This run uses the ASAP7 PDK with modified .lib files. The gates' delay, capacitance and power values were changed, so the results differ from those of the original ASAP7. The other PDK files (.lef, .gds, wire RC) are unchanged.

### config.mk
export PLATFORM = asap7
export DESIGN_NAME = serial_id_reader_flat
export DESIGN_NICKNAME = d
export VERILOG_FILES = /design/src/rtl/serial_id_reader_if.sv /design/src/rtl/serial_id_reader.sv /design/src/flat_wrapper.sv
export SDC_FILE = /design/constraint.sdc
export NUM_CORES = 1
export LEC_CHECK = 0
export ABC_CLOCK_PERIOD_IN_PS = 230
export BC_NLDM_LIB_FILES = /design/modified/asap7sc7p5t_AO_RVT_FF_nldm_211120.lib /design/modified/asap7sc7p5t_INVBUF_RVT_FF_nldm_220122.lib /design/modified/asap7sc7p5t_OA_RVT_FF_nldm_211120.lib /design/modified/asap7sc7p5t_SIMPLE_RVT_FF_nldm_211120.lib /design/modified/asap7sc7p5t_SEQ_RVT_FF_nldm_220123.lib
export BUFFER_PORTS_ARGS = -buffer_cell BUFx3_ASAP7_75t_R
export CORE_MARGIN = 1
export CORE_UTILIZATION = 61
export CORNER = BC
export CTS_BUF_LIST = BUFx8_ASAP7_75t_R
export DETAILED_ROUTE_END_ITERATION = 10
export GPL_ROUTABILITY_DRIVEN = 0
export PLACE_DENSITY = 0.91
export SLEW_MARGIN = 20
export SYNTH_ARGS = -nofsm -noshare
export SYNTH_HDL_FRONTEND = slang
export SYNTH_SLANG_ARGS = --single-unit
### constraint.sdc
# times in ps, capacitances in fF
create_clock -name clk_48 -period 230 [get_ports clk_48]
set_input_delay 0 -clock clk_48 [delete_from_list [all_inputs] [get_ports clk_48]]
set_output_delay 0 -clock clk_48 [all_outputs]
set_load 5 [all_outputs]
### src/rtl/serial_id_reader_if.sv
// Pin bundle of serial_id_reader: the reader drives the master side, the
// parent (primitive pins plus system-side status) sits on the slave side.
interface serial_id_reader_if #(
    parameter int ID_WIDTH = 57
);
    logic                start;
    logic                sdi;
    logic                sclk;
    logic                load;
    logic                shift;
    logic                sdo;
    logic [ID_WIDTH-1:0] id;
    logic                ready;
    logic                busy;
    logic                mismatch;

    modport master (
        input  start, sdi,
        output sclk, load, shift, sdo, id, ready, busy, mismatch
    );

    modport slave (
        output start, sdi,
        input  sclk, load, shift, sdo, id, ready, busy, mismatch
    );
endinterface

### src/rtl/serial_id_reader.sv
// Bit-serial device-ID reader: LOAD/SHIFT/SCLK sequencing, auto-read after reset, re-read on start.
// Optional macro SERIAL_ID_DOUBLE_READ_EN: read twice, compare, retry up to MAX_RETRY, flag mismatch.
module serial_id_reader #(
    parameter int   ID_WIDTH  = 57,
    parameter int   DIV       = 16,
    parameter logic SHIFT_IN  = 1'b1,
    parameter int   MAX_RETRY = 3
) (
    input  logic               clk_48,
    input  logic               rst_n,
    serial_id_reader_if.master bus
);
    localparam int DIV_W = (DIV > 1) ? $clog2(DIV) : 1;
    localparam int CNT_W = $clog2(ID_WIDTH + 1);
    localparam logic [DIV_W-1:0] DIV_RELOAD = DIV_W'(DIV - 1);
    localparam logic [CNT_W-1:0] CNT_LAST   = CNT_W'(ID_WIDTH - 1);

    localparam logic [1:0] ST_IDLE  = 2'd0;
    localparam logic [1:0] ST_LOAD  = 2'd1;
    localparam logic [1:0] ST_SHIFT = 2'd2;
    localparam logic [1:0] ST_DONE  = 2'd3;

    if (ID_WIDTH < 2 || DIV < 1 || MAX_RETRY < 1) begin : g_bad_params
        $error("serial_id_reader: ID_WIDTH>=2, DIV>=1 and MAX_RETRY>=1 are required");
    end

    logic [1:0]          state_r;
    logic [DIV_W-1:0]    div_r;
    logic [CNT_W-1:0]    cnt_r;
    logic [ID_WIDTH-2:0] sr_r;
    logic [ID_WIDTH-1:0] id_r;
    logic                sclk_r;
    logic                load_r;
    logic                shift_r;
    logic                ready_r;
    logic                busy_r;
    logic                tick_s;
    logic                restart_s;
    logic                last_s;
    logic [ID_WIDTH-1:0] capture_s;

`ifdef SERIAL_ID_DOUBLE_READ_EN
    localparam int RTY_W = $clog2(MAX_RETRY + 1);
    localparam logic [RTY_W-1:0] RTY_LAST = RTY_W'(MAX_RETRY - 1);

    logic [ID_WIDTH-1:0] first_r;
    logic                pass_r;
    logic [RTY_W-1:0]    retry_r;
    logic                mismatch_r;
`endif

    assign tick_s    = busy_r & (div_r == {DIV_W{1'b0}});
    assign restart_s = (state_r == ST_DONE) & bus.start;
    // cnt_r counts samples already taken, so the sample in flight is the last one here
    assign last_s    = (cnt_r == CNT_LAST);
    assign capture_s = {sr_r, bus.sdi};

    // SCLK half-period divider; runs only while a read is in progress
    always_ff @(posedge clk_48 or negedge rst_n) begin
        if (!rst_n) begin
            div_r <= DIV_RELOAD;
        end else if (restart_s || tick_s) begin
            div_r <= DIV_RELOAD;
        end else if (busy_r) begin
            div_r <= div_r - 1'b1;
        end
    end

    // Read sequencer: IDLE -> LOAD -> SHIFT -> DONE, one step per divider tick
    always_ff @(posedge clk_48 or negedge rst_n) begin
        if (!rst_n) begin
            state_r    <= ST_IDLE;
            cnt_r      <= {CNT_W{1'b0}};
            sr_r       <= {(ID_WIDTH-1){1'b0}};
            id_r       <= {ID_WIDTH{1'b0}};
            sclk_r     <= 1'b0;
            load_r     <= 1'b0;
            shift_r    <= 1'b0;
            ready_r    <= 1'b0;
            busy_r     <= 1'b1;
`ifdef SERIAL_ID_DOUBLE_READ_EN
            first_r    <= {ID_WIDTH{1'b0}};
            pass_r     <= 1'b0;
            retry_r    <= {RTY_W{1'b0}};
            mismatch_r <= 1'b0;
`endif
        end else begin
            case (state_r)
                ST_IDLE: begin
                    if (tick_s) begin
                        sclk_r <= ~sclk_r;
                        if (sclk_r) begin
                            load_r  <= 1'b1;
                            state_r <= ST_LOAD;
                        end
                    end
                end
                ST_LOAD: begin
                    if (tick_s) begin
                        sclk_r <= ~sclk_r;
                        if (sclk_r) begin
                            load_r  <= 1'b0;
                            shift_r <= 1'b1;
                            state_r <= ST_SHIFT;
                        end
                    end
                end
                ST_SHIFT: begin
                    if (tick_s && sclk_r) begin
                        sclk_r  <= 1'b0;
                        shift_r <= ~last_s;
                    end else if (tick_s && !last_s) begin
                        sr_r   <= capture_s[ID_WIDTH-2:0];
                        cnt_r  <= cnt_r + 1'b1;
                        sclk_r <= 1'b1;
                    end else if (tick_s) begin
                        // final sample: sclk deliberately not raised, primitive must not shift
                        cnt_r <= {CNT_W{1'b0}};
`ifdef SERIAL_ID_DOUBLE_READ_EN
                        if (!pass_r) begin
                            first_r <= capture_s;
                            pass_r  <= 1'b1;
                            state_r <= ST_IDLE;
                        end else if ((capture_s == first_r) || (retry_r == RTY_LAST)) begin
                            pass_r     <= 1'b0;
                            id_r       <= capture_s;
                            mismatch_r <= (capture_s != first_r);
                            ready_r    <= 1'b1;
                            busy_r     <= 1'b0;
                            state_r    <= ST_DONE;
                        end else begin
                            pass_r  <= 1'b0;
                            retry_r <= retry_r + 1'b1;
                            state_r <= ST_IDLE;
                        end
`else
                        id_r    <= capture_s;
                        ready_r <= 1'b1;
                        busy_r  <= 1'b0;
                        state_r <= ST_DONE;
`endif
                    end
                end
                ST_DONE: begin
                    if (bus.start) begin
                        ready_r    <= 1'b0;
                        busy_r     <= 1'b1;
                        cnt_r      <= {CNT_W{1'b0}};
                        state_r    <= ST_IDLE;
`ifdef SERIAL_ID_DOUBLE_READ_EN
                        pass_r     <= 1'b0;
                        retry_r    <= {RTY_W{1'b0}};
                        mismatch_r <= 1'b0;
`endif
                    end
                end
                default: begin
                    state_r <= ST_IDLE;
                end
            endcase
        end
    end

    assign bus.sclk  = sclk_r;
    assign bus.load  = load_r;
    assign bus.shift = shift_r;
    assign bus.sdo   = SHIFT_IN;
    assign bus.id    = id_r;
    assign bus.ready = ready_r;
    assign bus.busy  = busy_r;
`ifdef SERIAL_ID_DOUBLE_READ_EN
    assign bus.mismatch = mismatch_r;
`else
    assign bus.mismatch = 1'b0;
`endif
endmodule

### src/flat_wrapper.sv
// flat-port wrapper written by rule: the top's interface ports become plain ports
module serial_id_reader_flat 
#(
    parameter int   ID_WIDTH  = 57,
    parameter int   DIV       = 16,
    parameter logic SHIFT_IN  = 1'b1,
    parameter int   MAX_RETRY = 3
)
  (clk_48, rst_n, bus_start, bus_sdi, bus_sclk, bus_load, bus_shift, bus_sdo, bus_id, bus_ready, bus_busy, bus_mismatch);
  serial_id_reader_if #(.ID_WIDTH(ID_WIDTH)) bus_i ();
  input  logic clk_48;
  input  logic rst_n;
  input wire logic [$bits(bus_i.start)-1:0] bus_start;
  input wire logic [$bits(bus_i.sdi)-1:0] bus_sdi;
  output wire logic [$bits(bus_i.sclk)-1:0] bus_sclk;
  output wire logic [$bits(bus_i.load)-1:0] bus_load;
  output wire logic [$bits(bus_i.shift)-1:0] bus_shift;
  output wire logic [$bits(bus_i.sdo)-1:0] bus_sdo;
  output wire logic [$bits(bus_i.id)-1:0] bus_id;
  output wire logic [$bits(bus_i.ready)-1:0] bus_ready;
  output wire logic [$bits(bus_i.busy)-1:0] bus_busy;
  output wire logic [$bits(bus_i.mismatch)-1:0] bus_mismatch;
  assign bus_i.start = bus_start;
  assign bus_i.sdi = bus_sdi;
  assign bus_sclk = bus_i.sclk;
  assign bus_load = bus_i.load;
  assign bus_shift = bus_i.shift;
  assign bus_sdo = bus_i.sdo;
  assign bus_id = bus_i.id;
  assign bus_ready = bus_i.ready;
  assign bus_busy = bus_i.busy;
  assign bus_mismatch = bus_i.mismatch;
  serial_id_reader #(.ID_WIDTH(ID_WIDTH), .DIV(DIV), .SHIFT_IN(SHIFT_IN), .MAX_RETRY(MAX_RETRY)) u_core (.clk_48(clk_48), .rst_n(rst_n), .bus(bus_i));
endmodule
### asap7_excerpts/config.mk
# Excerpt of asap7/config.mk
# The design's config.mk overrides what is set with ?=.
export DONT_USE_CELLS          = *x1p*_ASAP7* *xp*_ASAP7*
export DONT_USE_CELLS          += SDF* ICG*
export IO_PLACER_H             ?= M4
export IO_PLACER_V             ?= M5
export PLACE_DENSITY ?= 0.60
export MIN_ROUTING_LAYER       ?= M2
export MIN_CLK_ROUTING_LAYER   ?= M4
export MAX_ROUTING_LAYER       ?= M7
### asap7_excerpts/tech.lef
# Excerpt of asap7/lef/asap7_tech_1x_201209.lef
LAYER M2
  TYPE ROUTING ;
  DIRECTION HORIZONTAL ;
  WIDTH 0.018 ;
  PITCH 0.045 0.036 ;
END M2
LAYER M3
  TYPE ROUTING ;
  DIRECTION VERTICAL ;
  PITCH 0.036 ;
  WIDTH 0.018 ;
END M3
LAYER M4
  TYPE ROUTING ;
  DIRECTION HORIZONTAL ;
  PITCH 0.048 ;
  WIDTH 0.024 ;
END M4
LAYER M5
  TYPE ROUTING ;
  DIRECTION VERTICAL ;
  PITCH 0.048 ;
  WIDTH 0.024 ;
END M5
LAYER M6
  TYPE ROUTING ;
  DIRECTION HORIZONTAL ;
  PITCH 0.064 ;
  WIDTH 0.032 ;
END M6
LAYER M7
  TYPE ROUTING ;
  DIRECTION VERTICAL ;
  PITCH 0.064 ;
  WIDTH 0.032 ;
  TYPE ROUTING ;
  DIRECTION VERTICAL ;
END M7
# Excerpt of asap7/lef/asap7sc7p5t_28_R_1x_220121a.lef
SITE asap7sc7p5t
  CLASS CORE ;
  SIZE 0.054 BY 0.270 ;
END asap7sc7p5t
### asap7_excerpts/setRC.tcl
# Excerpt of asap7/setRC.tcl
# kohm/um and fF/um, for estimates until the routed wires are extracted.
set_layer_rc -layer M2 -resistance 4.62311E-02 -capacitance 1.84542E-01
set_layer_rc -layer M3 -resistance 3.63251E-02 -capacitance 1.53955E-01
set_layer_rc -layer M4 -resistance 2.03083E-02 -capacitance 1.89434E-01
set_layer_rc -layer M5 -resistance 1.93005E-02 -capacitance 1.71593E-01
set_layer_rc -layer M6 -resistance 1.18619E-02 -capacitance 1.76146E-01
set_layer_rc -layer M7 -resistance 1.25311E-02 -capacitance 1.47030E-01
set_wire_rc -signal -resistance 3.23151E-02 -capacitance 1.73323E-01
set_wire_rc -clock -resistance 5.13971E-02 -capacitance 1.44549E-01
### asap7_excerpts/modified/cells.lib
/* modified .lib (not the original values) */
/* Excerpt of the modified library that the flow read. It holds, for a selection of cell families,
   the type with the most instances after synthesis of the first run. Some cells of the worst setup
   path after synthesis of the first run are included. Delay tables are given for some arcs of that
   path, cut to the rows and columns near its slews and loads. Where several tables fit an arc's
   edges, the slowest sets its delay; tables that set no delay on this path are left out. The other
   tables are samples, cut to their first index points. Units and nominal conditions, the same in
   each file, are given once. Everything else is left out. */
/* /design/modified/asap7sc7p5t_AO_RVT_FF_nldm_211120.lib (modified) */
library (asap7sc7p5t_AO_RVT_FF_nldm_211120) {
  delay_model : table_lookup;
  capacitive_load_unit (1,ff);
  leakage_power_unit : "1pW";
  time_unit : "1ps";
  voltage_unit : "1V";
  nom_voltage : 0.77;
  lu_table_template (delay_template_7x7_x1) {
    variable_1 : input_net_transition;
    variable_2 : total_output_net_capacitance;
  }
  power_lut_template (power_template_7x7_x1) {
    variable_1 : input_transition_time;
    variable_2 : total_output_net_capacitance;
  }
  cell (AOI21x1_ASAP7_75t_R) {
    area : 0.11664;
    leakage_power () {
      value : 132.5;
    }
    pin (Y) {
      direction : output;
      function : "(!A1 * !B) + (!A2 * !B)";
      timing () {
        related_pin : "B";
        timing_sense : negative_unate;
        timing_type : combinational;
        when : "(A1 * !A2)";
        cell_rise (delay_template_7x7_x1) {
          index_1 ("5, 10");
          index_2 ("0.36, 0.72");
          values ( \
            "8.8202, 10.1495", \
            "10.787, 12.1198" \
          );
        }
      }
      internal_power () {
        related_pin : "B";
        when : "(!A1 * !A2)";
        rise_power (power_template_7x7_x1) {
          index_1 ("5, 10, 20");
          index_2 ("0.36, 0.72");
          values ( \
            "0.29232, 0.296624", \
            "0.287401, 0.289788", \
            "0.291221, 0.292075" \
          );
        }
      }
    }
    pin (A1) {
      direction : input;
      capacitance : 1.25219;
    }
    pin (A2) {
      direction : input;
      capacitance : 1.10067;
    }
    pin (B) {
      direction : input;
      capacitance : 1.25404;
    }
  }
}
/* /design/modified/asap7sc7p5t_INVBUF_RVT_FF_nldm_220122.lib (modified) */
library (asap7sc7p5t_INVBUF_RVT_FF_nldm_211120) {
  lu_table_template (delay_template_7x7_x1) {
    variable_1 : input_net_transition;
    variable_2 : total_output_net_capacitance;
  }
  cell (BUFx2_ASAP7_75t_R) {
    area : 0.0729;
    leakage_power () {
      value : 217.447;
    }
    pin (Y) {
      direction : output;
      function : "A";
    }
    pin (A) {
      direction : input;
      capacitance : 0.571272;
    }
  }
  cell (BUFx6f_ASAP7_75t_R) {
    area : 0.1458;
    pin (Y) {
      direction : output;
      function : "A";
      timing () {
        related_pin : "A";
        timing_sense : positive_unate;
        timing_type : combinational;
        cell_fall (delay_template_7x7_x1) {
          index_1 ("10, 20, 40");
          index_2 ("2.88, 5.76, 11.52, 23.04");
          values ( \
            "16.7064, 18.7301, 22.1813, 28.2464", \
            "20.5508, 22.6059, 25.9938, 32.0555", \
            "26.0684, 28.2375, 31.7825, 37.975" \
          );
        }
      }
    }
    pin (A) {
      direction : input;
      capacitance : 1.31983;
    }
  }
  cell (INVx1_ASAP7_75t_R) {
    area : 0.04374;
    leakage_power () {
      value : 44.358;
    }
    pin (Y) {
      direction : output;
      function : "!A";
      timing () {
        related_pin : "A";
        timing_sense : negative_unate;
        timing_type : combinational;
        cell_fall (delay_template_7x7_x1) {
          index_1 ("20, 40");
          index_2 ("0.72, 1.44");
          values ( \
            "6.10195, 8.33136", \
            "7.66784, 10.6737" \
          );
        }
      }
    }
    pin (A) {
      direction : input;
      capacitance : 0.717902;
    }
  }
}
/* /design/modified/asap7sc7p5t_OA_RVT_FF_nldm_211120.lib (modified) */
library (asap7sc7p5t_OA_RVT_FF_nldm_211120) {
  lu_table_template (delay_template_7x7_x1) {
    variable_1 : input_net_transition;
    variable_2 : total_output_net_capacitance;
  }
  power_lut_template (power_template_7x7_x1) {
    variable_1 : input_transition_time;
    variable_2 : total_output_net_capacitance;
  }
  cell (OA21x2_ASAP7_75t_R) {
    area : 0.10206;
    leakage_power () {
      value : 249.809;
    }
    pin (Y) {
      direction : output;
      function : "(A1 * B) + (A2 * B)";
      timing () {
        related_pin : "A1";
        timing_sense : positive_unate;
        timing_type : combinational;
        cell_rise (delay_template_7x7_x1) {
          index_1 ("5, 10, 20");
          index_2 ("1.44, 2.88");
          values ( \
            "13.4131, 15.5833", \
            "14.6664, 16.8371", \
            "17.0694, 19.2177" \
          );
        }
      }
      internal_power () {
        related_pin : "B";
        when : "(!A1 * A2)";
        rise_power (power_template_7x7_x1) {
          index_1 ("5, 10");
          index_2 ("1.44, 2.88");
          values ( \
            "0.159192, 0.166559", \
            "0.154866, 0.161744" \
          );
        }
      }
    }
    pin (A1) {
      direction : input;
      capacitance : 0.463768;
    }
    pin (A2) {
      direction : input;
      capacitance : 0.486368;
    }
    pin (B) {
      direction : input;
      capacitance : 0.477241;
    }
  }
}
/* /design/modified/asap7sc7p5t_SIMPLE_RVT_FF_nldm_211120.lib (modified) */
library (asap7sc7p5t_SIMPLE_RVT_FF_nldm_250407) {
  lu_table_template (delay_template_7x7) {
    variable_1 : input_net_transition;
    variable_2 : total_output_net_capacitance;
  }
  cell (AND2x2_ASAP7_75t_R) {
    area : 0.08748;
    cell_leakage_power : 138.912;
    leakage_power () {
      value : 138.912;
    }
    pin (Y) {
      direction : output;
      function : "(A * B)";
      timing () {
        related_pin : "B";
        timing_sense : positive_unate;
        timing_type : combinational;
        cell_fall (delay_template_7x7) {
          index_1 ("5, 10, 20");
          index_2 ("1.44, 2.88");
          values ( \
            "10.0292, 11.6443", \
            "11.2115, 12.8267", \
            "13.5141, 15.1183" \
          );
        }
      }
    }
    pin (A) {
      direction : input;
      capacitance : 0.412835;
    }
    pin (B) {
      direction : input;
      capacitance : 0.421218;
    }
  }
  cell (NAND2x1_ASAP7_75t_R) {
    area : 0.08748;
    cell_leakage_power : 163.571;
    leakage_power () {
      value : 163.571;
    }
    pin (Y) {
      direction : output;
      function : "(!A) + (!B)";
      timing () {
        related_pin : "A";
        timing_sense : negative_unate;
        timing_type : combinational;
        cell_rise (delay_template_7x7) {
          index_1 ("5, 10, 20");
          index_2 ("0.72, 1.44, 2.88");
          values ( \
            "8.84063, 11.1232, 15.5602", \
            "10.7091, 13.0053, 17.4726", \
            "14.0155, 16.7476, 21.391" \
          );
        }
      }
    }
    pin (A) {
      direction : input;
      capacitance : 0.787655;
    }
    pin (B) {
      direction : input;
      capacitance : 0.788801;
    }
  }
  cell (NOR2x1_ASAP7_75t_R) {
    area : 0.08748;
    cell_leakage_power : 86.6998;
    leakage_power () {
      value : 86.6998;
    }
    pin (Y) {
      direction : output;
      function : "(!A * !B)";
      timing () {
        related_pin : "A";
        timing_sense : negative_unate;
        timing_type : combinational;
        cell_rise (delay_template_7x7) {
          index_1 ("5, 10, 20");
          index_2 ("0.72, 1.44, 2.88");
          values ( \
            "7.07036, 9.03887, 12.889", \
            "8.34035, 10.3717, 14.2411", \
            "9.97651, 12.3984, 16.6979" \
          );
        }
      }
    }
    pin (A) {
      direction : input;
      capacitance : 0.81708;
    }
    pin (B) {
      direction : input;
      capacitance : 0.828143;
    }
  }
  cell (OR3x1_ASAP7_75t_R) {
    area : 0.08748;
    cell_leakage_power : 133.236;
    leakage_power () {
      value : 133.236;
    }
    pin (Y) {
      direction : output;
      function : "(A) + (B) + (C)";
    }
    pin (A) {
      direction : input;
      capacitance : 0.549104;
    }
    pin (B) {
      direction : input;
      capacitance : 0.515077;
    }
    pin (C) {
      direction : input;
      capacitance : 0.542865;
    }
  }
  cell (OR4x1_ASAP7_75t_R) {
    area : 0.10206;
    pin (Y) {
      direction : output;
      function : "(A) + (B) + (C) + (D)";
      timing () {
        related_pin : "D";
        timing_sense : positive_unate;
        timing_type : combinational;
        cell_fall (delay_template_7x7) {
          index_1 ("20, 40, 80");
          index_2 ("1.44, 2.88");
          values ( \
            "40.474, 46.6803", \
            "43.6919, 49.9877", \
            "48.2913, 54.7444" \
          );
        }
      }
    }
    pin (A) {
      direction : input;
      capacitance : 0.551821;
    }
    pin (B) {
      direction : input;
      capacitance : 0.515462;
    }
    pin (C) {
      direction : input;
      capacitance : 0.514361;
    }
    pin (D) {
      direction : input;
      capacitance : 0.529572;
    }
  }
  cell (OR5x1_ASAP7_75t_R) {
    area : 0.11664;
    pin (Y) {
      direction : output;
      function : "(A) + (B) + (C) + (D) + (E)";
      timing () {
        related_pin : "E";
        timing_sense : positive_unate;
        timing_type : combinational;
        cell_fall (delay_template_7x7) {
          index_1 ("5, 10");
          index_2 ("1.44, 2.88, 5.76");
          values ( \
            "45.7821, 52.5822, 63.8034", \
            "46.8747, 53.6892, 64.9019" \
          );
        }
      }
    }
    pin (A) {
      direction : input;
      capacitance : 0.476566;
    }
    pin (B) {
      direction : input;
      capacitance : 0.438882;
    }
    pin (C) {
      direction : input;
      capacitance : 0.437198;
    }
    pin (D) {
      direction : input;
      capacitance : 0.437539;
    }
    pin (E) {
      direction : input;
      capacitance : 0.471785;
    }
  }
  cell (TIEHIx1_ASAP7_75t_R) {
    area : 0.04374;
    cell_leakage_power : 1.32321;
    leakage_power () {
      value : 1.32321;
    }
    pin (H) {
      direction : output;
      function : "1";
    }
  }
  cell (XNOR2x2_ASAP7_75t_R) {
    area : 0.16038;
    cell_leakage_power : 385.913;
    leakage_power () {
      value : 385.913;
    }
    pin (Y) {
      direction : output;
      function : "(A * B) + (!A * !B)";
      timing () {
        related_pin : "A";
        timing_sense : non_unate;
        timing_type : combinational;
        cell_rise (delay_template_7x7) {
          index_1 ("5, 10");
          index_2 ("1.44, 2.88");
          values ( \
            "22.6015, 25.0729", \
            "23.8609, 26.3382" \
          );
        }
      }
    }
    pin (A) {
      direction : input;
      capacitance : 0.844147;
    }
    pin (B) {
      direction : input;
      capacitance : 0.791185;
    }
  }
}
/* /design/modified/asap7sc7p5t_SEQ_RVT_FF_nldm_220123.lib (modified) */
library (asap7sc7p5t_SEQ_RVT_FF_nldm_220123) {
  lu_table_template (delay_template_7x7) {
    variable_1 : input_net_transition;
    variable_2 : total_output_net_capacitance;
  }
  power_lut_template (passive_power_template_7x1) {
    variable_1 : input_transition_time;
  }
  cell (DFFASRHQNx1_ASAP7_75t_R) {
    area : 0.37908;
    leakage_power () {
      value : 421.383;
    }
    pin (QN) {
      direction : output;
      function : "IQN";
      timing () {
        related_pin : "CLK";
        timing_sense : non_unate;
        timing_type : rising_edge;
        cell_rise (delay_template_7x7) {
          index_1 ("5, 10");
          index_2 ("2.88, 5.76");
          values ( \
            "37.0443, 44.7867", \
            "38.2667, 46.0075" \
          );
        }
      }
    }
    pin (CLK) {
      direction : input;
      capacitance : 0.447805;
      internal_power () {
        when : "(!D * !RESETN * !SETN * !QN)";
        rise_power (passive_power_template_7x1) {
          index_1 ("5, 10");
          values ( \
            "0.39471, 0.388999" \
          );
        }
      }
    }
    pin (D) {
      direction : input;
      capacitance : 0.554852;
    }
    pin (RESETN) {
      direction : input;
      capacitance : 0.714589;
    }
    pin (SETN) {
      direction : input;
      capacitance : 1.03637;
    }
    ff (IQN,IQNN) {
      clear : "!SETN";
      clocked_on : "CLK";
      next_state : "!D";
      preset : "!RESETN";
    }
  }
}
# results with the modified .lib
After elaboration in Yosys (flattened, before gate mapping)

Cells that the tools add are included.

Input bits: 4
Bits in registers: 130

Reductions and logical operators: 20
Mux-type cells: 37
Add/sub/neg operators: 2
Bitwise logic cells: 6
Eq/ne operators: 16

Operators with widths:

| cell                  | count |
|---|---|
| $mux W6               | 4 |
| $mux W1               | 16 |
| $mux W2               | 8 |
| $ne A2 B1 Y1 const B  | 7 |
| $pmux W6 S2           | 1 |
| $reduce_and A4 Y1     | 3 |
| $pmux W1 S2           | 5 |
| $reduce_and A5 Y1     | 2 |
| $reduce_bool A2 Y1    | 5 |
| $mux W4               | 2 |
| $pmux W2 S4           | 1 |
| $reduce_and A8 Y1     | 1 |
| $add A6 B1 Y6 const B | 1 |
| $eq A6 B6 Y1 const B  | 1 |
| $ne A2 B2 Y1 const B  | 3 |
| $ne A3 B1 Y1 const B  | 2 |
| $reduce_and A3 Y1     | 2 |
| $eq A2 B2 Y1 const B  | 2 |
| $logic_not A4 Y1      | 1 |
| $not A1 Y1            | 4 |
| $sub A4 B1 Y4 const B | 1 |
| $and A1 B1 Y1         | 2 |
| $eq A2 B1 Y1 const B  | 1 |
| $logic_and A1 B1 Y1   | 2 |
| 4 further kinds       | 4 |

Longest topological paths before layout

Gate-level depths: netlist of the first run.

Word-level depth: 6
Depth in mapped cells: 9
Depth with buffers taken out: 5

Worst setup path after synthesis of the first run

OpenSTA, ideal clock, no wires.

Kind: reg-to-reg
From: register u_core.div_r[0]
To: register u_core.sr_r[15]
Data arrival time: 202.8 ps
Buffers on the path: 2
Path slack: 14.7 ps
Stages on the path, launching flop included: 8
Cell sequence: DFFASRHQNx1 -> INVx1 -> OR5x1 -> OR4x1 -> BUFx6f -> BUFx6f -> AND2x2 -> AOI21x1

Cells in the longest elaborated chain, start to end: 5
Elaborated cells between the ends (all ways): 6
Classes of those cells: bitwise: 2; reduce/logical: 4

RTL lines:

| item                                 | line                    | source |
|---|---|---|
| from (decl)                          | serial_id_reader.sv:28  | `logic [DIV_W-1:0] div_r;` |
| from (signal assigned)               | serial_id_reader.sv:65  | `div_r <= div_r - 1'b1;` |
| $logic_not A4 Y1 *                   | serial_id_reader.sv:52  | `assign tick_s = busy_r & (div_r == {DIV_W{1'b0}});` |
| $and A1 B1 Y1 *                      | serial_id_reader.sv:52  |  |
| $logic_and A1 B1 Y1                  | serial_id_reader.sv:109 | `if (tick_s && sclk_r) begin` |
| $not A1 Y1 (no source line)          | --                      |  |
| $reduce_and A3 Y1 (no source line) * | --                      |  |
| to (signal assigned)                 | serial_id_reader.sv:74  | `sr_r <= {(ID_WIDTH-1){1'b0}};` |
| to (signal assigned)                 | serial_id_reader.sv:113 | `sr_r <= capture_s[ID_WIDTH-2:0];` |
| to (decl)                            | serial_id_reader.sv:30  | `logic [ID_WIDTH-2:0] sr_r;` |

Every way passes the cells marked *; elsewhere a longest branch is shown, timed or not.
A chain may end at the register's enable or synchronous reset.

Final worst setup path of the first run

From: register u_core.div_r[0]
To: register u_core.sr_r[20]

The elaborated chain is that of the path after synthesis.

The excerpt's cells in the synthesized netlist of the first run

Instances and area:

| cell type                     | count | area of all instances (um^2) |
|---|---|---|
| DFFASRHQNx1                   | 130   | 49.280 |
| INVx1                         | 73    | 3.193 |
| OA21x2                        | 62    | 6.328 |
| NAND2x1                       | 61    | 5.336 |
| AND2x2                        | 60    | 5.249 |
| AOI21x1                       | 56    | 6.532 |
| BUFx2                         | 22    | 1.604 |
| NOR2x1                        | 7     | 0.612 |
| OR3x1                         | 7     | 0.612 |
| BUFx6f                        | 5     | 0.729 |
| XNOR2x2                       | 3     | 0.481 |
| OR5x1                         | 2     | 0.233 |
| OR4x1                         | 2     | 0.204 |
| TIEHIx1                       | 1     | 0.044 |
| types not in the excerpt (12) | 40    | 3.980 |
| all cells                     | 531   | 84.418 |

Worst setup path after synthesis of the first run, arc by arc

OpenSTA, ideal clock, no wires.

Kind: reg-to-reg
Launch clock arrival: 0.0 ps

Arc by arc:

| cell type   | arc     | edges      | input slew (ps) | output load (fF) | cell delay (ps) |
|---|---|---|---|---|---|
| DFFASRHQNx1 | CLK->QN | rise->rise | 0.0             | 3.08             | 36.4 |
| INVx1       | A->Y    | rise->fall | 22.9            | 1.01             | 7.3 |
| OR5x1       | E->Y    | fall->fall | 8.7             | 2.61             | 52.1 |
| OR4x1       | D->Y    | fall->fall | 28.0            | 1.89             | 43.7 |
| BUFx6f      | A->Y    | fall->fall | 21.1            | 7.89             | 24.2 |
| BUFx6f      | A->Y    | fall->fall | 13.1            | 4.21             | 18.8 |
| AND2x2      | B->Y    | fall->fall | 8.9             | 1.25             | 10.7 |
| AOI21x1     | B->Y    | fall->rise | 5.1             | 0.55             | 9.6 |

Data arrival time: 202.8 ps
Required time: 217.5 ps
Path slack: 14.7 ps

# results with the modified .lib
==> flow_summary.json, run 1 <==
{
  "cts_setup_buffers": 0,
  "syn_to_final_growth_pct": 21.5,
  "report.final.hold_viol_count": 0,
  "place_inst": 795,
  "maxCapViolations": 0,
  "grt_overflow": 0,
  "synth_top_flop_cell": "DFFASRHQNx1",
  "dpl_cell_area_sq_um": 97.3,
  "drt-initial-drc-count": 151,
  "cts.htree.levels": 4,
  "fin_area_sq_um": 103,
  "die_w_microns": 13.8,
  "crit_chain": "INVx1 -> OR5x1 -> OR4x1 -> BUFx6f -> AND2x2 -> AOI21x1",
  "synth_area_leaders": "DFFASRHQNx1 (58%), AOI21x1 (7.7%), OA21x2 (7.5%), NAND2x1 (6.3%), AND2x2 (6.2%)",
  "cts_root_buf": "BUFx8",
  "portBuffers": 65,
  "ir_drop_v": 0.0107,
  "drt-total-wl_microns": 1420,
  "wire_per_inst_microns": 1.69,
  "clockBufferDepth": 2,
  "final_cells": 839,
  "nNetsFinal": 744,
  "tightest_slew_ps": 152,
  "synth.most_common_cell": "DFFASRHQNx1",
  "skew_ps": 3.02,
  "crit_family": "simple AND/OR/NAND/NOR gates",
  "grt_start_max_net_pins": 50,
  "dp_hpwl_microns": 999,
  "dr.pass1.iters": 4,
  "hold_path_class": "input port to flip-flop",
  "slew_viol_final": 0,
  "n_antenna_cell": 0,
  "maxSlewHeadroom_pct": 52.5,
  "cp-start-kind": "flip-flop",
  "rows": 43,
  "async_flop_share_pct": 100,
  "ys_warn_count": 1,
  "rsz0062_at_grt": "false",
  "ant_nets": 0,
  "track_usage_pct": 9.77,
  "core_area_sq_um": 136,
  "power.leakage_nw": 114,
  "postLayoutCoreUtil_pct": 75.4,
  "yosysTopAreaCellShare_pct": 58.4,
  "grt_pass1_vias": 5125,
  "syn_area_sq_um": 84.4,
  "setup_viol": 0,
  "seq_area_frac_synth_pct": 58.4,
  "maxClockFrequency_ghz": 4.40,
  "route.detailed.drc": 0,
  "dr_total_vias": 5292,
  "die_h_microns": 13.8,
  "cp.required_ps": 275,
  "yosysUniqueCellTypes": 26,
  "critPathBufInv": 2,
  "criticalPathCategory": "flip-flop to flip-flop",
  "fin_hold_ws_ps": 10.4,
  "clk_latency_ps": 59,
  "outcome": "complete, no violations",
  "grt_pass1_wl_microns": 2420,
  "worstPathMaxFanout": 34,
  "avgSynthCellArea_sq_um": 0.159,
  "io-pin-count": 68,
  "crit_slowest_cell": "OR5x1",
  "cts_made_buffers": 17,
  "drive_gt1_share_pct": 32.9,
  "cts_tree": "built",
  "initial_core_util_pct": 62.1,
  "min_period_ps": 227,
  "syn_inst": 531,
  "synthTopCellsByCount": "DFFASRHQNx1 (130), INVx1 (73), OA21x2 (62)",
  "cts_sinks": 130,
  "clkTransAtPathRegs_ps": 14,
  "finalCritPeriodShare_pct": 98.7,
  "cp_slowest_stage_delay_ps": 55,
  "critPathArrivalTime_ps": 272,
  "fp.dieArea_sq_um": 189,
  "critPathCaptureType": "flip-flop",
  "vias_per_cell": 6.31,
  "fin_setup_tns_ps": 0,
  "yosys.area.top_type": "DFFASRHQNx1",
  "powerDensity_mw_per_mm2": 27500,
  "synth_seq_cells": 130
}
==> per-stage QoR <==
step | setup WS (ps) | power (W)
2_1_floorplan | 14.7 | 0.00193
4_1_cts | 9.40 | 0.00283
3_3_place_gp | 17.7 | 0.00201
3_5_place_dp | 14.5 | 0.00204
6_report | 2.96 | 0.00282
5_1_grt | 2.34 | 0.00290
==> logic make-up after synthesis <==
group                     count (synthesis)  share of synthesized area [%]
xor gates and xnor gates                  4                          0.760
other                                     2                          0.104
DFF                                     130                           58.4
AOI/OAI and AO/OA                       138                           17.7
and+or+nand+nor                         154                           16.2
buffers and inverters                   103                           6.86
==> power by group <==
group / switching [W] / internal, W
clock: 0.000289 / 0.000490
sequential: 0.000259 / 0.00113
combinational: 0.000288 / 0.000373
total: 0.000835 / 0.00199
==> worst paths after layout <==
kind                                  start                to  slack, ps  cells past startpoint
max                         u_core.div_r[0]   u_core.sr_r[20]          3                      6
min                               bus_start  u_core.bus.ready         10                      6
max reg2reg                 u_core.div_r[0]   u_core.sr_r[20]          3                      6
min reg2reg                u_core.bus.ready  u_core.bus.ready         30                      1
max in group asynchronous             rst_n   u_core.div_r[1]        121                      5
min in group asynchronous             rst_n   u_core.bus.load         14                      5
==> cell usage in the layout (no fill, tap or decap), drive strengths merged <==
| cell | instances |
|---|---|
| OR2 | 4 |
| AO21 | 12 |
| XOR2 | 1 |
| OR3 | 7 |
| AOI211 | 1 |
| TIELO | 1 |
| OAI21 | 4 |
| XNOR2 | 3 |
| INV | 83 |
| AOI21 | 56 |
| TIEHI | 131 |
| NAND2 | 61 |
| OAI22 | 2 |
| OR5 | 2 |
| AND5 | 3 |
| NOR2 | 7 |
| OA211 | 1 |
| OR4 | 2 |
| AND4 | 1 |
| BUF | 112 |
| OA21 | 62 |
| AND2 | 60 |
| AND3 | 7 |
| DFFASRHQN | 130 |
==> flip-flops by register name (all words and copies together) (netlist names) <==
register / flops
u_core.state_r: 2
u_core.bus.id: 57
u_core.bus.sclk: 1
u_core.bus.load: 1
u_core.cnt_r: 6
u_core.bus.shift: 1
u_core.sr_r: 56
u_core.bus.ready: 1
u_core.div_r: 4
u_core.bus.busy: 1
==> worst reg2reg max path: cells and delay by family, from the launching register on <==
kind	cells	stage delay, ps
flip-flops	1	35
AO/OA/AOI/OAI	1	11
AND/OR/NAND/NOR	3	131
buffers and inverters	2	36
==> per-layer routing <==
metal	up-vias	GRT usage [%]	part of all wire, %	wire length [microns]
M5	0	3.59	3.3	47
M2	2946	20.7	33	471
M1	1962	-	-	-
M4	60	3.02	9.2	130
M3	324	20.7	54	769
M7	-	0	0	0
M6	0	0	0	0
==> area by class of cell <==
class                   instances  area, sq um
fillers                       629         33.5
repair buffers                 90         8.16
inverters                      73         3.19
tie cells                     132         5.77
flip-flops and latches        130         49.3
well taps                      86         2.51
clock inverters                10        0.525
multi-input cells             296         29.3
clock buffers                  22         3.85
==> timing repair <==
item,4_1_cts,5_1_grt
resized for setup,0,0
hold buffers,11,1
hold endpoints to repair,49,1
(Power assumes the default switching activity.)
==> run 2, diff against run 1 <==
- CORE_ASPECT_RATIO: unset -> 0.9
# results with the modified .lib
==> run 2 against run 1 <==
Total power grew 0.89%. Setup slack gained 6.0 ps. Register-to-register slack gained 6 ps. Clock power grew 4.8%. Combinational power shrank 2%. Critical path depth is the same. Non-clock buffer count grew 2. Sequential share of layout area shrank 0.10 points. Worst hold slack gained 2.4 ps. Global-route usage shrank 0.22 points. Critical endpoint is now u_core.sr_r[39]. Largest cell class unchanged.
==> flow_summary.json, run 2 (synthesized netlist as in run 1, its figures left out) <==
{
  "outcome": "complete, no violations",
  "maxCapViolations": 0,
  "power.leakage_nw": 115,
  "cts_sinks": 130,
  "grt_pass1_vias": 4994,
  "maxClockFrequency_ghz": 4.52,
  "power_w": 0.00285,
  "portBuffers": 65,
  "cts_setup_buffers": 0,
  "min_period_ps": 221,
  "route.detailed.drc": 0,
  "core_area_sq_um": 137,
  "n_antenna_cell": 0,
  "wl_m3_microns": 753,
  "ant_nets": 0,
  "drt-initial-drc-count": 167,
  "worstPathMaxFanout": 23,
  "grt_overflow": 0,
  "drive_gt1_share_pct": 33.4,
  "nNetsFinal": 746,
  "critPathCaptureType": "flip-flop",
  "cts_root_buf": "BUFx8",
  "criticalPathCategory": "flip-flop to flip-flop",
  "ir_drop_v": 0.0102,
  "wl_m4_microns": 136,
  "initial_core_util_pct": 61.7,
  "io-pin-count": 68,
  "mostFrequentLayoutCell": "TIEHIx1",
  "syn_to_final_growth_pct": 21.8,
  "setup_viol": 0,
  "skew_ps": 3.27,
  "tightest_slew_ps": 142,
  "fp.dieArea_sq_um": 190,
  "clockBufferDepth": 2,
  "clk_latency_ps": 59,
  "critPathArrivalTime_ps": 267,
  "fin_area_sq_um": 103,
  "fin_setup_tns_ps": 0,
  "track_usage_pct": 9.55,
  "cts.htree.levels": 4,
  "rsz0062_at_grt": "false",
  "fin_hold_ws_ps": 12.8,
  "hold_path_class": "input port to flip-flop",
  "maxSlewHeadroom_pct": 55.6,
  "dr.pass1.iters": 4,
  "slew_viol_final": 0,
  "vias_per_cell": 6.33,
  "largest_reg_flops": 57,
  "wire_per_inst_microns": 1.68,
  "drt-total-wl_microns": 1410,
  "postLayoutCoreUtil_pct": 75.1,
  "dpl_cell_area_sq_um": 97.2,
  "clkTransAtPathRegs_ps": 13,
  "report.final.hold_viol_count": 0,
  "rows": 41,
  "grt_pass1_wl_microns": 2390,
  "powerDensity_mw_per_mm2": 27700,
  "cp.required_ps": 276,
  "die_h_microns": 13.2,
  "grt_start_max_net_pins": 45,
  "dr_total_vias": 5293,
  "final_cell_mix": "TIEHIx1 (131), DFFASRHQNx1 (130), INVx1 (76)",
  "dp_hpwl_microns": 987,
  "finalCritPeriodShare_pct": 96.1,
  "cp-start-kind": "flip-flop",
  "cts_made_buffers": 17,
  "cts_tree": "built",
  "die_w_microns": 14.4,
  "wl_m2_microns": 480
}
[run 2: cell types whose count changed in the layout (fill, tap and decap cells not counted)]
cell,before,now
INVx1,79,76
BUFx8,22,24
BUFx2,12,13
BUFx3,70,71
BUFx4f,0,1
BUFx6f,8,7
INVx2,2,3
INVx3,2,1
[run 2: final cells by class]
type	instances	area (sq um)
tap	82	2.39
timing repair buffer	92	8.30
fill	574	34.1
inverter	73	3.19
clock buffer	24	4.20
tie	132	5.77
sequential	130	49.3
clock inverter	7	0.379
multi-input combinational	296	29.3
[run 2: per-layer routing]
| layer | up-vias | global-route usage [%] | share of wire, % |
|---|---|---|---|
| M2 | 2914 | 21.5 | 34 |
| M5 | 0 | 2.91 | 2.7 |
| M1 | 1965 | - | - |
| M6 | 0 | 0 | 0 |
| M3 | 348 | 19.7 | 53 |
| M4 | 66 | 2.98 | 9.7 |
| M7 | - | 0 | 0 |
[run 2: worst paths after layout]
path | start | endpoint | slack (ps) | depth (start not counted)
max in group asynchronous | rst_n | u_core.cnt_r[3] | 155 | 5
max reg2reg | u_core.div_r[0] | u_core.sr_r[39] | 9 | 6
min reg2reg | u_core.bus.ready | u_core.bus.ready | 30 | 1
min in group asynchronous | rst_n | u_core.sr_r[33] | 19 | 5
max | u_core.div_r[0] | u_core.sr_r[39] | 9 | 6
min | bus_start | u_core.state_r[0] | 13 | 6
[run 2: worst max-delay path, cell delays in order (launching register included)]
cell,delay [ps]
DFFASRHQNx1,41
INVx1,8
OR5x1,46
OR4x1,45
BUFx3,35
AND2x2,17
AOI21x1,11
[run 2: report_power, final]
group | leakage [nW] | internal [W] | total [W] | switching (W)
clock network | 9.40 | 0.000529 | 0.000815 | 0.000286
registers | 29.3 | 0.00113 | 0.00138 | 0.000259
logic | 76.6 | 0.000365 | 0.000649 | 0.000284
total | 115 | 0.00202 | 0.00285 | 0.000828
[run 2: stage by stage]
| step | setup WS [ps] | instances |
|---|---|---|
| detailed placement | 12.7 | 792 |
| finish | 8.93 | 836 |
| CTS | 8.82 | 835 |
| global route | 1.06 | 836 |
| global placement | 15.9 | 792 |
| floorplan | 14.7 | 661 |
[run 2: timing repair]
action / CTS / global route
endpoints found under the setup margin: 0 / 15
resized for setup: 0 / 1
hold buffers: 12 / 1
endpoints found under the hold margin: 49 / 1
